[config.mk]
export PLATFORM = asap7
export DESIGN_NAME = spi2mem_slave_flat
export DESIGN_NICKNAME = d
export VERILOG_FILES = /design/src/rtl/spi2mem_slave_if.sv /design/src/rtl/spi2mem_slave.sv /design/src/flat_wrapper.sv
export SDC_FILE = /design/constraint.sdc
export NUM_CORES = 1
export LEC_CHECK = 0
export BUFFER_PORTS_ARGS = -buffer_cell BUFx2_ASAP7_75t_R
export CORE_MARGIN = 0.75
export CORE_UTILIZATION = 44
export CORNER = BC
export DETAILED_ROUTE_END_ITERATION = 8
export RECOVER_POWER = 50
export SKIP_CTS_REPAIR_TIMING = 1
export SKIP_LAST_GASP = 1
export SLEW_MARGIN = 20
export SYNTH_ARGS = -nofsm -noshare
export SYNTH_HDL_FRONTEND = slang
export SYNTH_SLANG_ARGS = --single-unit
export TNS_END_PERCENT = 20
[constraint.sdc]
# times in ps, capacitances in fF
create_clock -name clk -period 310 [get_ports clk]
set_input_delay 46.5 -clock clk [delete_from_list [all_inputs] [get_ports clk]]
set_output_delay 46.5 -clock clk [all_outputs]
set_load 0.5 [all_outputs]
[src/rtl/spi2mem_slave_if.sv]
// Bus bundle for spi2mem_slave: the raw SPI pins and the byte-write port plus status.
interface spi2mem_slave_if #(
  parameter int unsigned ADDR_W = 8
);
  logic              spi_clk;
  logic              spi_cs_n;
  logic              spi_mosi;
  logic              wr_en;
  logic [ADDR_W-1:0] wr_addr;
  logic [7:0]        wr_data;
  logic              busy;
  logic              frame_err;
  logic [7:0]        frame_cnt;

  modport slave (
    input  spi_clk, spi_cs_n, spi_mosi,
    output wr_en, wr_addr, wr_data, busy, frame_err, frame_cnt
  );

  modport master (
    output spi_clk, spi_cs_n, spi_mosi,
    input  wr_en, wr_addr, wr_data, busy, frame_err, frame_cnt
  );
endinterface

[src/rtl/spi2mem_slave.sv]
// SPI mode-0 write-frame decoder: instr byte, 16-bit address, then data bytes,
// each data byte turned into a one-clk byte-write strobe on the memory port.
module spi2mem_slave #(
  parameter int unsigned DEPTH    = 59,
  parameter int unsigned ADDR_W   = 8,
  parameter int unsigned RO_BYTES = 1,
  parameter logic [7:0]  WR_INSTR = 8'h02
) (
  input logic            clk,
  input logic            reset_n,
  spi2mem_slave_if.slave bus
);

  typedef enum logic [2:0] {
    WAIT_CS, IDLE, INSTR, ADDR_HI, ADDR_LO, DATA, IGNORE
  } state_t;

  state_t state, state_next;

  logic sclk_s1, sclk_s2, sclk_s3;
  logic cs_s1, cs_s2, cs_s3;
  logic mosi_s1, mosi_s2;

  logic [2:0]        bitcnt;
  logic [6:0]        shreg;
  logic [15:0]       addr;
  logic              wrote;
  logic              wr_en_q;
  logic [ADDR_W-1:0] wr_addr_q;
  logic [7:0]        wr_data_q;
  logic              busy_q;
  logic              frame_err_q;
  logic [7:0]        frame_cnt_q;

  logic       spi_rise, cs_rise, cs_fall;
  logic [7:0] shift_next;
  logic       shift_en, byte_done, in_range;

  assign spi_rise   = sclk_s2 & ~sclk_s3;
  assign cs_rise    = cs_s2 & ~cs_s3;
  assign cs_fall    = ~cs_s2 & cs_s3;
  assign shift_next = {shreg, mosi_s2};
  assign in_range   = (addr >= 16'(RO_BYTES)) && (addr <= 16'(DEPTH - 1));

  // Two-FF synchronisers plus one history stage for edge detection on clk/cs.
  always_ff @(posedge clk) begin
    if (!reset_n) begin
      {sclk_s1, sclk_s2, sclk_s3} <= '0;
      {cs_s1, cs_s2, cs_s3}       <= '0;
      {mosi_s1, mosi_s2}          <= '0;
    end else begin
      sclk_s1 <= bus.spi_clk;  sclk_s2 <= sclk_s1;  sclk_s3 <= sclk_s2;
      cs_s1   <= bus.spi_cs_n; cs_s2   <= cs_s1;    cs_s3   <= cs_s2;
      mosi_s1 <= bus.spi_mosi; mosi_s2 <= mosi_s1;
    end
  end

  // State register.
  always_ff @(posedge clk) begin
    if (!reset_n) state <= WAIT_CS;
    else          state <= state_next;
  end

  // Next state; cs_rise outranks cs_fall, which outranks a coincident bit.
  always_comb begin
    state_next = state;
    shift_en   = 1'b0;
    byte_done  = 1'b0;
    if (state == WAIT_CS) begin
      if (cs_s2) state_next = IDLE;
    end else if (cs_rise) begin
      state_next = IDLE;
    end else if (cs_fall) begin
      state_next = INSTR;
    end else if (spi_rise && (state inside {INSTR, ADDR_HI, ADDR_LO, DATA})) begin
      shift_en  = 1'b1;
      byte_done = (bitcnt == 3'd7);
      if (byte_done) begin
        case (state)
          INSTR:   state_next = (shift_next == WR_INSTR) ? ADDR_HI : IGNORE;
          ADDR_HI: state_next = ADDR_LO;
          ADDR_LO: state_next = DATA;
          default: state_next = state;
        endcase
      end
    end
  end

  // Frame datapath: bit shifting, address load/increment, strobe and status.
  always_ff @(posedge clk) begin
    if (!reset_n) begin
      bitcnt      <= '0;
      shreg       <= '0;
      addr        <= '0;
      wrote       <= 1'b0;
      wr_en_q     <= 1'b0;
      wr_addr_q   <= '0;
      wr_data_q   <= '0;
      busy_q      <= 1'b0;
      frame_err_q <= 1'b0;
      frame_cnt_q <= '0;
    end else begin
      wr_en_q <= 1'b0;
      if (state != WAIT_CS) begin
        if (cs_rise) begin
          busy_q <= 1'b0;
          wrote  <= 1'b0;
          if (wrote) frame_cnt_q <= frame_cnt_q + 8'd1;
        end else if (cs_fall) begin
          busy_q      <= 1'b1;
          bitcnt      <= '0;
          frame_err_q <= 1'b0;
          wrote       <= 1'b0;
        end else if (shift_en) begin
          shreg  <= shift_next[6:0];
          bitcnt <= bitcnt + 3'd1;
          if (byte_done) begin
            case (state)
              INSTR:   if (shift_next != WR_INSTR) frame_err_q <= 1'b1;
              ADDR_HI: addr[15:8] <= shift_next;
              ADDR_LO: addr[7:0]  <= shift_next;
              DATA: begin
                if (in_range) begin
                  wr_en_q   <= 1'b1;
                  wr_addr_q <= addr[ADDR_W-1:0];
                  wr_data_q <= shift_next;
                  wrote     <= 1'b1;
                end else begin
                  frame_err_q <= 1'b1;
                end
                if (addr != 16'hFFFF) addr <= addr + 16'd1;
              end
              default: ;
            endcase
          end
        end
      end
    end
  end

  assign bus.wr_en     = wr_en_q;
  assign bus.wr_addr   = wr_addr_q;
  assign bus.wr_data   = wr_data_q;
  assign bus.busy      = busy_q;
  assign bus.frame_err = frame_err_q;
  assign bus.frame_cnt = frame_cnt_q;

endmodule
[src/flat_wrapper.sv]
// flat-port wrapper written by rule: the top's interface ports become plain ports
module spi2mem_slave_flat 
#(
  parameter int unsigned DEPTH    = 59,
  parameter int unsigned ADDR_W   = 8,
  parameter int unsigned RO_BYTES = 1,
  parameter logic [7:0]  WR_INSTR = 8'h02
)
  (clk, reset_n, bus_spi_clk, bus_spi_cs_n, bus_spi_mosi, bus_wr_en, bus_wr_addr, bus_wr_data, bus_busy, bus_frame_err, bus_frame_cnt);
  spi2mem_slave_if #(.ADDR_W(ADDR_W)) bus_i ();
  input logic clk;
  input logic reset_n;
  input wire logic [$bits(bus_i.spi_clk)-1:0] bus_spi_clk;
  input wire logic [$bits(bus_i.spi_cs_n)-1:0] bus_spi_cs_n;
  input wire logic [$bits(bus_i.spi_mosi)-1:0] bus_spi_mosi;
  output wire logic [$bits(bus_i.wr_en)-1:0] bus_wr_en;
  output wire logic [$bits(bus_i.wr_addr)-1:0] bus_wr_addr;
  output wire logic [$bits(bus_i.wr_data)-1:0] bus_wr_data;
  output wire logic [$bits(bus_i.busy)-1:0] bus_busy;
  output wire logic [$bits(bus_i.frame_err)-1:0] bus_frame_err;
  output wire logic [$bits(bus_i.frame_cnt)-1:0] bus_frame_cnt;
  assign bus_i.spi_clk = bus_spi_clk;
  assign bus_i.spi_cs_n = bus_spi_cs_n;
  assign bus_i.spi_mosi = bus_spi_mosi;
  assign bus_wr_en = bus_i.wr_en;
  assign bus_wr_addr = bus_i.wr_addr;
  assign bus_wr_data = bus_i.wr_data;
  assign bus_busy = bus_i.busy;
  assign bus_frame_err = bus_i.frame_err;
  assign bus_frame_cnt = bus_i.frame_cnt;
  spi2mem_slave #(.DEPTH(DEPTH), .ADDR_W(ADDR_W), .RO_BYTES(RO_BYTES), .WR_INSTR(WR_INSTR)) u_core (.clk(clk), .reset_n(reset_n), .bus(bus_i));
endmodule
==> impl.org, run 1 <==
** Clocking
- For the worst-skew pair, the clock arrives at the later sink with an insertion delay of 48 ps.
- Number of buffers added by the clock tree synthesis step :: 9
- The longest clock path from root to sink contains 2 buffers.
- Sinks on Clock Net :: 65
- Htree depth :: 3
- CTS placed an instance of BUFx4_ASAP7_75t_R at the clock tree root.
- Reg clk slew, reported paths :: 19 ps
- TritonCTS built the clock tree.

** Synth
- Number of nets produced by synthesis :: 413
- The share of the Yosys chip area taken by registers is 0.3715.
- In the synthesized netlist the dominant register cell turns out to be DFFHQNx1_ASAP7_75t_R.
- Number of storage elements in the synthesis netlist :: 65
- Instance count of the mapped netlist :: 408
- Summing every instance area after synthesis gives 51.02 um^2.
- Number of warnings printed during yosys synthesis :: 1
- Synthesized area per cell :: 0.1250 um^2
- Share of flip-flops with an asynchronous set or reset :: 0
- Counting distinct cell types in the post-synthesis netlist gives 34.

** Cells and area
- Fill cells in the final layout number 596.
- Most used cells in the layout excluding fill and tap cells :: DFFHQNx1_ASAP7_75t_R, INVx1_ASAP7_75t_R, BUFx2_ASAP7_75t_R
- Of the cells placed in the final design, the portion with a size suffix greater than 1 is 0.3287.
- Leaving out fill and tap cells, the most frequent cell in the layout is DFFHQNx1_ASAP7_75t_R.
- The number of antenna diodes in the final layout is 0.
- Finished Layout Cells :: 513
- Relative to the synthesized area, the layout overhead comes to 9.061%.
- Total number of nets in the final design :: 435

** Setup path
- Kind of capture point of the worst setup path :: flip-flop
- The largest individual stage delay along the critical path comes from the cell DFFHQNx1_ASAP7_75t_R.
- The critical path is of the reg -> reg type.
- Arrival @ worst endpoint :: 304 ps
- Maximum cell stage delay along the critical path :: 61 ps
- Worst Path Required :: 356 ps
- Critical path, cell by cell :: INVx1, AND3x1, AND5x2, NAND2x1, OA211x2
- Maximum fanout encountered on the critical timing path :: 17
- Element type at the critical path start :: flip-flop

** Global route
- In the global route stage, overall resource usage came out at 0.08260.
- Via count of the first global-routing pass :: 3371
- First-pass GRT wire length :: 1593 um
- Entering global routing, the biggest net connects 41 pins.
- Total global routing overflow :: 0

** Place
- Buffers placed on the I/O ports in this run total 31.
- The HPWL after detailed placement is 689 um.
- Routability-driven placement finished with a final weighted congestion of 0.5696.
- Including well taps, the total number of placed cells is 497.

** Power
- Sequential cell fraction of total power :: 0.527
- For this design the total switching power over the nets is 154.2 uW.
- Portion of total power attributed to the clock network :: 0.440
- The internal power of the cells totals 449.9 uW.
- Leakage :: 0.03661 uW
- For this design the ratio of total power to cell area is 10860 nW/um^2.
- Logic pwr share :: 0.033
- Of the total power, the share spent switching nets is 0.2552.
- Maximum ir drop on the vdd rail :: 0.006450 V

** Run status
- Run status :: completed

** Routing
- Wire segments on M3 add up to 479 um in the final route.
- Wire segments on M4 add up to 74 um in the final route.
- Wl on M2 :: 394 um
- DRC viols :: 0
- Iteration-0 DRC Markers :: 103
- Final antenna-violating net count :: 0
- Across all layers, the routed design uses 3647 vias.
- Number of iterations in the first detailed-routing pass :: 5
- Mean routed wirelength per cell :: 1.904 um
- After detailed routing, the total wire length is 977 um.
- Ratio of routed vias to standard cells :: 7.109

** STA
- Accumulated negative setup slack :: 0 ps
- The number of hold-slack violations in the final timing report was 0.
- Unrepaired setup endpoints after global routing :: false
- Transition time at the pin with the least slew margin :: 105.2 ps
- Post-route clock skew :: 3.120 ps
- For this run, the top clock speed supported by timing is 3.870 GHz.
- Setup violations remaining at the end of the flow were counted as 0.
- Measured against its own limit, the worst slew margin works out to 0.6711.
- The max-slew violation count is 0.
- Tmin final :: 258.4 ps
- Of the available clock period, the critical path in the final layout requires 0.8334.

** Die
- The floorplan has 39 rows.
- The floorplan step defined a die boundary enclosing 150.5 um^2.
- Die Y-Extent :: 12.27 um
- 32 I/O pins were placed.
- The initial utilization of the core area, before any placement, comes to 0.4508.
- The total area inside the core boundary comes to 113.2 um^2.
- Die Width :: 12.27 um

** Hold path
- The tightest min-delay check is of the in -> reg type.

** Flow run
- Number of max-cap violations :: 0
## per-layer routing
layer | global-route usage | vias up | share of wire
M7 | 0 | - | 0
M4 | 0.03325 | 30 | 0.076
M2 | 0.1822 | 1971 | 0.40
M3 | 0.1640 | 179 | 0.49
M6 | 0 | 0 | 0
M1 | - | 1467 | -
M5 | 0.02452 | 0 | 0.030
## cell families after synthesis
group,synth area share
simple gates,0.2541
compound gates,0.2575
buf+inv,0.09403
flops,0.3715
xor+xnor,0.02286
## worst paths after layout
kind                    from                     to  slack, ps  cells after the start
max          u_core.state[0]  u_core.bus.wr_addr[2]         52                      5
min             bus_spi_mosi         u_core.mosi_s1          8                      2
max reg2reg  u_core.state[0]  u_core.bus.wr_addr[2]         52                      5
min reg2reg     u_core.cs_s1           u_core.cs_s2         33                      1
## through the flow
stage | setup slack [ps] | total power [uW] | hold WS [ps] | cell area, um^2 | util
after floorplan | 89.13 | 348.7 | 32.84 | 51.02 | -
after global placement | 57.75 | 350.5 | 32.97 | 53.73 | 0.4748
after detailed placement | 54.19 | 350.6 | 33.10 | 53.73 | 0.4748
after CTS | 57.58 | 607.9 | 6.673 | 55.67 | 0.4919
after global routing | 46.70 | 617.2 | 4.761 | 55.64 | 0.4917
final | 51.63 | 604.1 | 7.781 | 55.64 | 0.4917
## cells in the mapped netlist (3+ instances only)
cell / count / area share
AND2x2_ASAP7_75t_R: 25 / 0.043
AND3x1_ASAP7_75t_R: 25 / 0.043
AND4x1_ASAP7_75t_R: 4 / 0.0080
AO21x1_ASAP7_75t_R: 27 / 0.046
AO32x1_ASAP7_75t_R: 10 / 0.023
AOI211x1_ASAP7_75t_R: 3 / 0.010
AOI21x1_ASAP7_75t_R: 8 / 0.018
BUFx2_ASAP7_75t_R: 17 / 0.024
BUFx6f_ASAP7_75t_R: 5 / 0.014
DFFHQNx1_ASAP7_75t_R: 65 / 0.37
INVx1_ASAP7_75t_R: 58 / 0.050
NAND2x1_ASAP7_75t_R: 21 / 0.036
NOR2x1_ASAP7_75t_R: 11 / 0.019
OA211x2_ASAP7_75t_R: 28 / 0.064
OA21x2_ASAP7_75t_R: 23 / 0.046
OAI21x1_ASAP7_75t_R: 11 / 0.025
OR2x2_ASAP7_75t_R: 5 / 0.0086
OR3x1_ASAP7_75t_R: 23 / 0.039
OR4x1_ASAP7_75t_R: 12 / 0.024
OR5x1_ASAP7_75t_R: 5 / 0.011
XNOR2x2_ASAP7_75t_R: 3 / 0.0094
## critical path: cells and delay by family, from the launching register on
family	cells	cell delay, ps
AND/OR/NAND/NOR	3	122
flip-flops	1	61
AO/OA/AOI/OAI	1	38
buffers and inverters	1	29
## state kept, by name, indices dropped and copies added, names as in the netlist, 3 cells and up
| register | flops |
|---|---|
| u_core.addr | 16 |
| u_core.bus.frame_cnt | 8 |
| u_core.bus.wr_addr | 8 |
| u_core.bus.wr_data | 8 |
| u_core.shreg | 7 |
| u_core.bitcnt | 3 |
| u_core.state | 3 |
## cell type report
| type | count | area (um^2) | area share |
|---|---|---|---|
| multi-input combinational | 260 | 27.26 | 0.4900 |
| timing repair buffer | 36 | 2.668 | 0.04796 |
| clock buffer | 10 | 1.356 | 0.02437 |
| sequential | 65 | 18.95 | 0.3407 |
| inverter | 58 | 2.537 | 0.04560 |
| clock inverter | 6 | 0.5832 | 0.01048 |
| tap | 78 | 2.274 | 0.04088 |
## power by group through the flow
stage	Combinational, uW	Clock [uW]	Sequential, uW
2_1_floorplan	18.8	0	330
3_3_place_gp	19.8	0	331
3_5_place_dp	19.9	0	331
4_1_cts	19.9	269	319
5_1_grt	20.8	278	318
6_report	19.7	266	319
Note: power is estimated with default switching activity, not from simulation.
==> run 2, diff against run 1 <==
==> constraint.sdc (replaced) <==
# times in ps, capacitances in fF
create_clock -name clk -period 260 [get_ports clk]
set_input_delay 39 -clock clk [delete_from_list [all_inputs] [get_ports clk]]
set_output_delay 39 -clock clk [all_outputs]
set_load 0.5 [all_outputs]
==> run 2 against run 1 <==
  * Count of clock-buffer cells in the layout grew 3
  * Critical path depth is the same
  * Global-route usage grew 0.17 points
  * Clock skew is essentially flat
  * Utilization grew 0.40 points
  * Wire length grew 1.4%
  * Via count shrank 1.2%
  * Die area is the same
  * Critical path type unchanged
==> impl.org, run 2 (synthesized netlist as in run 1, its figures left out) <==
** Run status
- Run status :: completed

** Clocking
- In this run the deepest clock path goes through 2 buffers.
- For this design, the sink count on the clock tree is 65.
- Reg clk slew, reported paths :: 16 ps
- Clock Latency Late Sink :: 47 ps
- Number of buffers added by the clock tree synthesis step :: 9
- Root Driver :: BUFx4_ASAP7_75t_R
- TritonCTS built the clock tree.
- Htree depth :: 3

** Setup path
- STA classifies the critical path endpoint as a flip-flop.
- Arrival @ worst endpoint :: 273 ps
- Element type at the critical path start :: flip-flop
- Worst Path Class, Setup :: reg -> reg
- STA puts the critical path data required time at 304 ps.
- Maximum fanout encountered on the critical timing path :: 12

** Cells and area
- Number of fillers in the final layout :: 597
- After the last flow step, the layout net total stands at 440.
- Most used cells in the layout excluding fill and tap cells :: DFFHQNx1_ASAP7_75t_R, INVx1_ASAP7_75t_R, BUFx2_ASAP7_75t_R
- The register with the most flip-flops in the layout has 16 of them.
- The number of antenna diodes in the final layout is 0.
- Counting flops per register, the top entry is u_core.addr.
- The library cell used most frequently in the layout, excluding fill and tap cells, is DFFHQNx1_ASAP7_75t_R.
- Of the cells placed in the final design, the portion with a size suffix greater than 1 is 0.3364.
- Relative to the synthesized area, the layout overhead comes to 9.947%.

** Routing
- Ratio of routed vias to standard cells :: 6.954
- Mean routed wirelength per cell :: 1.913 um
- For this run, design rule violations remaining after detail routing come to 0.
- Final antenna-violating net count :: 0
- The first TritonRoute pass finished after 4 iterations.
- Summed over all layers, the routed wires come to 991 um.
- The detailed router finished its first iteration with 93 violations.
- The routed layout has 3602 vias.

** Die
- For this configuration, the core starts out at a cell density of 0.4508.
- Std-Cell Core Area :: 113.2 um^2
- Number of top-level design ports :: 32
- Die Y-Extent :: 12.27 um
- Measured along the x axis, the die boundary spans 12.27 um.
- Die Outline Area :: 150.5 um^2
- The floorplan has 39 rows.

** STA
- Slew margin rel. :: 0.6531
- Final Setup Violations :: 0
- Final Hold Viols :: 0
- Final critical-path setup slack :: 31.70 ps
- After routing, the total negative slack on setup checks comes to 0 ps.
- Post-route clock skew :: 3.162 ps
- Max Slew Vio Count :: 0
- Maximum clock frequency :: 4.380 GHz
- Tmin final :: 228.3 ps
- Final worst path period share :: 0.8781
- Unrepaired setup endpoints after global routing :: false
- Transition time at the pin with the least slew margin :: 111.0 ps

** Global route
- For this run, the total global-route usage over all layers was measured as 0.08435.
- Entering global routing, the biggest net connects 44 pins.
- Total global routing overflow :: 0
- The via count of the first global-routing pass is 3388.
- First-pass GRT wire length :: 1632 um

** Power
- Leakage :: 0.03703 uW
- For this design the ratio of total power to cell area is 12990 nW/um^2.
- Across the VDD grid, the largest voltage drop is 0.005962 V.

** Hold path
- Type of the tightest min-delay check :: in -> reg

** Place
- Input and output buffers added on the ports amount to 31.
- At the placement stage, the worst setup path has a slack of 32.38 ps.
- Routability-driven placement finished with a final weighted congestion of 0.5418.
- Detailed placement finished with a half-perimeter wire length of 701.6 um.

** Flow run
- Number of max-cap violations :: 0
[run 2: cell types whose count changed in the layout (fill, tap and decap cells not counted), sizes merged]
cell,previous run,this run
INV,64,61
BUF,46,54
[run 2: cell type report]
class                      count  area (um^2)  share of cell area
inverter                      58        2.537             0.04523
clock buffer                  13        1.779             0.03171
tap                           78        2.274             0.04055
sequential                    65        18.95              0.3379
multi-input combinational    260        27.26              0.4861
timing repair buffer          41        3.062             0.05459
clock inverter                 3       0.2187            0.003899
[run 2: power by group]
group / internal, uW / switching (uW) / total [uW]
Sequential: 378 / 2.48 / 380
Combinational: 9.32 / 15.6 / 25.0
Clock: 179 / 144 / 323
Total: 566 / 162 / 728
[run 2: worst paths after layout]
path / startpoint / end / slack, ps / depth (start not counted)
setup / recovery: u_core.addr[0] / u_core.addr[7] / 32 / 5
hold reg to reg: u_core.mosi_s1 / u_core.mosi_s2 / 33 / 1
setup reg to reg: u_core.addr[0] / u_core.addr[7] / 32 / 5
hold / removal: bus_spi_cs_n / u_core.cs_s1 / 3 / 2
[run 2: layer usage]
metal | up-vias | GRT usage | part of all wire | routed length, um
M1 | 1478 | - | - | -
M2 | 1955 | 0.1918 | 0.41 | 408
M3 | 137 | 0.1672 | 0.50 | 498
M4 | 32 | 0.02394 | 0.057 | 56
M5 | 0 | 0.02893 | 0.028 | 28
M6 | 0 | 0 | 0 | 0
M7 | - | 0 | 0 | 0
[run 2: critical path, stage by stage, from the launching register on]
cell and delay [ps]:
DFFHQNx1_ASAP7_75t_R 52, OR4x1_ASAP7_75t_R 37, OR4x1_ASAP7_75t_R 43, OA21x2_ASAP7_75t_R 37, OA211x2_ASAP7_75t_R 37, OA21x2_ASAP7_75t_R 17
[run 2: stage by stage]
| step | std cells | power [uW] | utilization | hold slack (ps) | area (um^2) |
|---|---|---|---|---|---|
| 2_1_floorplan | 408 | 415.7 | - | 32.84 | 51.02 |
| 5_1_grt | 518 | 746.0 | 0.4957 | 0.5531 | 56.09 |
| 4_1_cts | 516 | 733.4 | 0.4948 | 0.2727 | 55.99 |
| 3_3_place_gp | 500 | 418.7 | 0.4771 | 33.36 | 53.99 |
| 3_5_place_dp | 500 | 418.5 | 0.4771 | 33.60 | 53.99 |
| 6_report | 518 | 728.4 | 0.4957 | 3.144 | 56.09 |
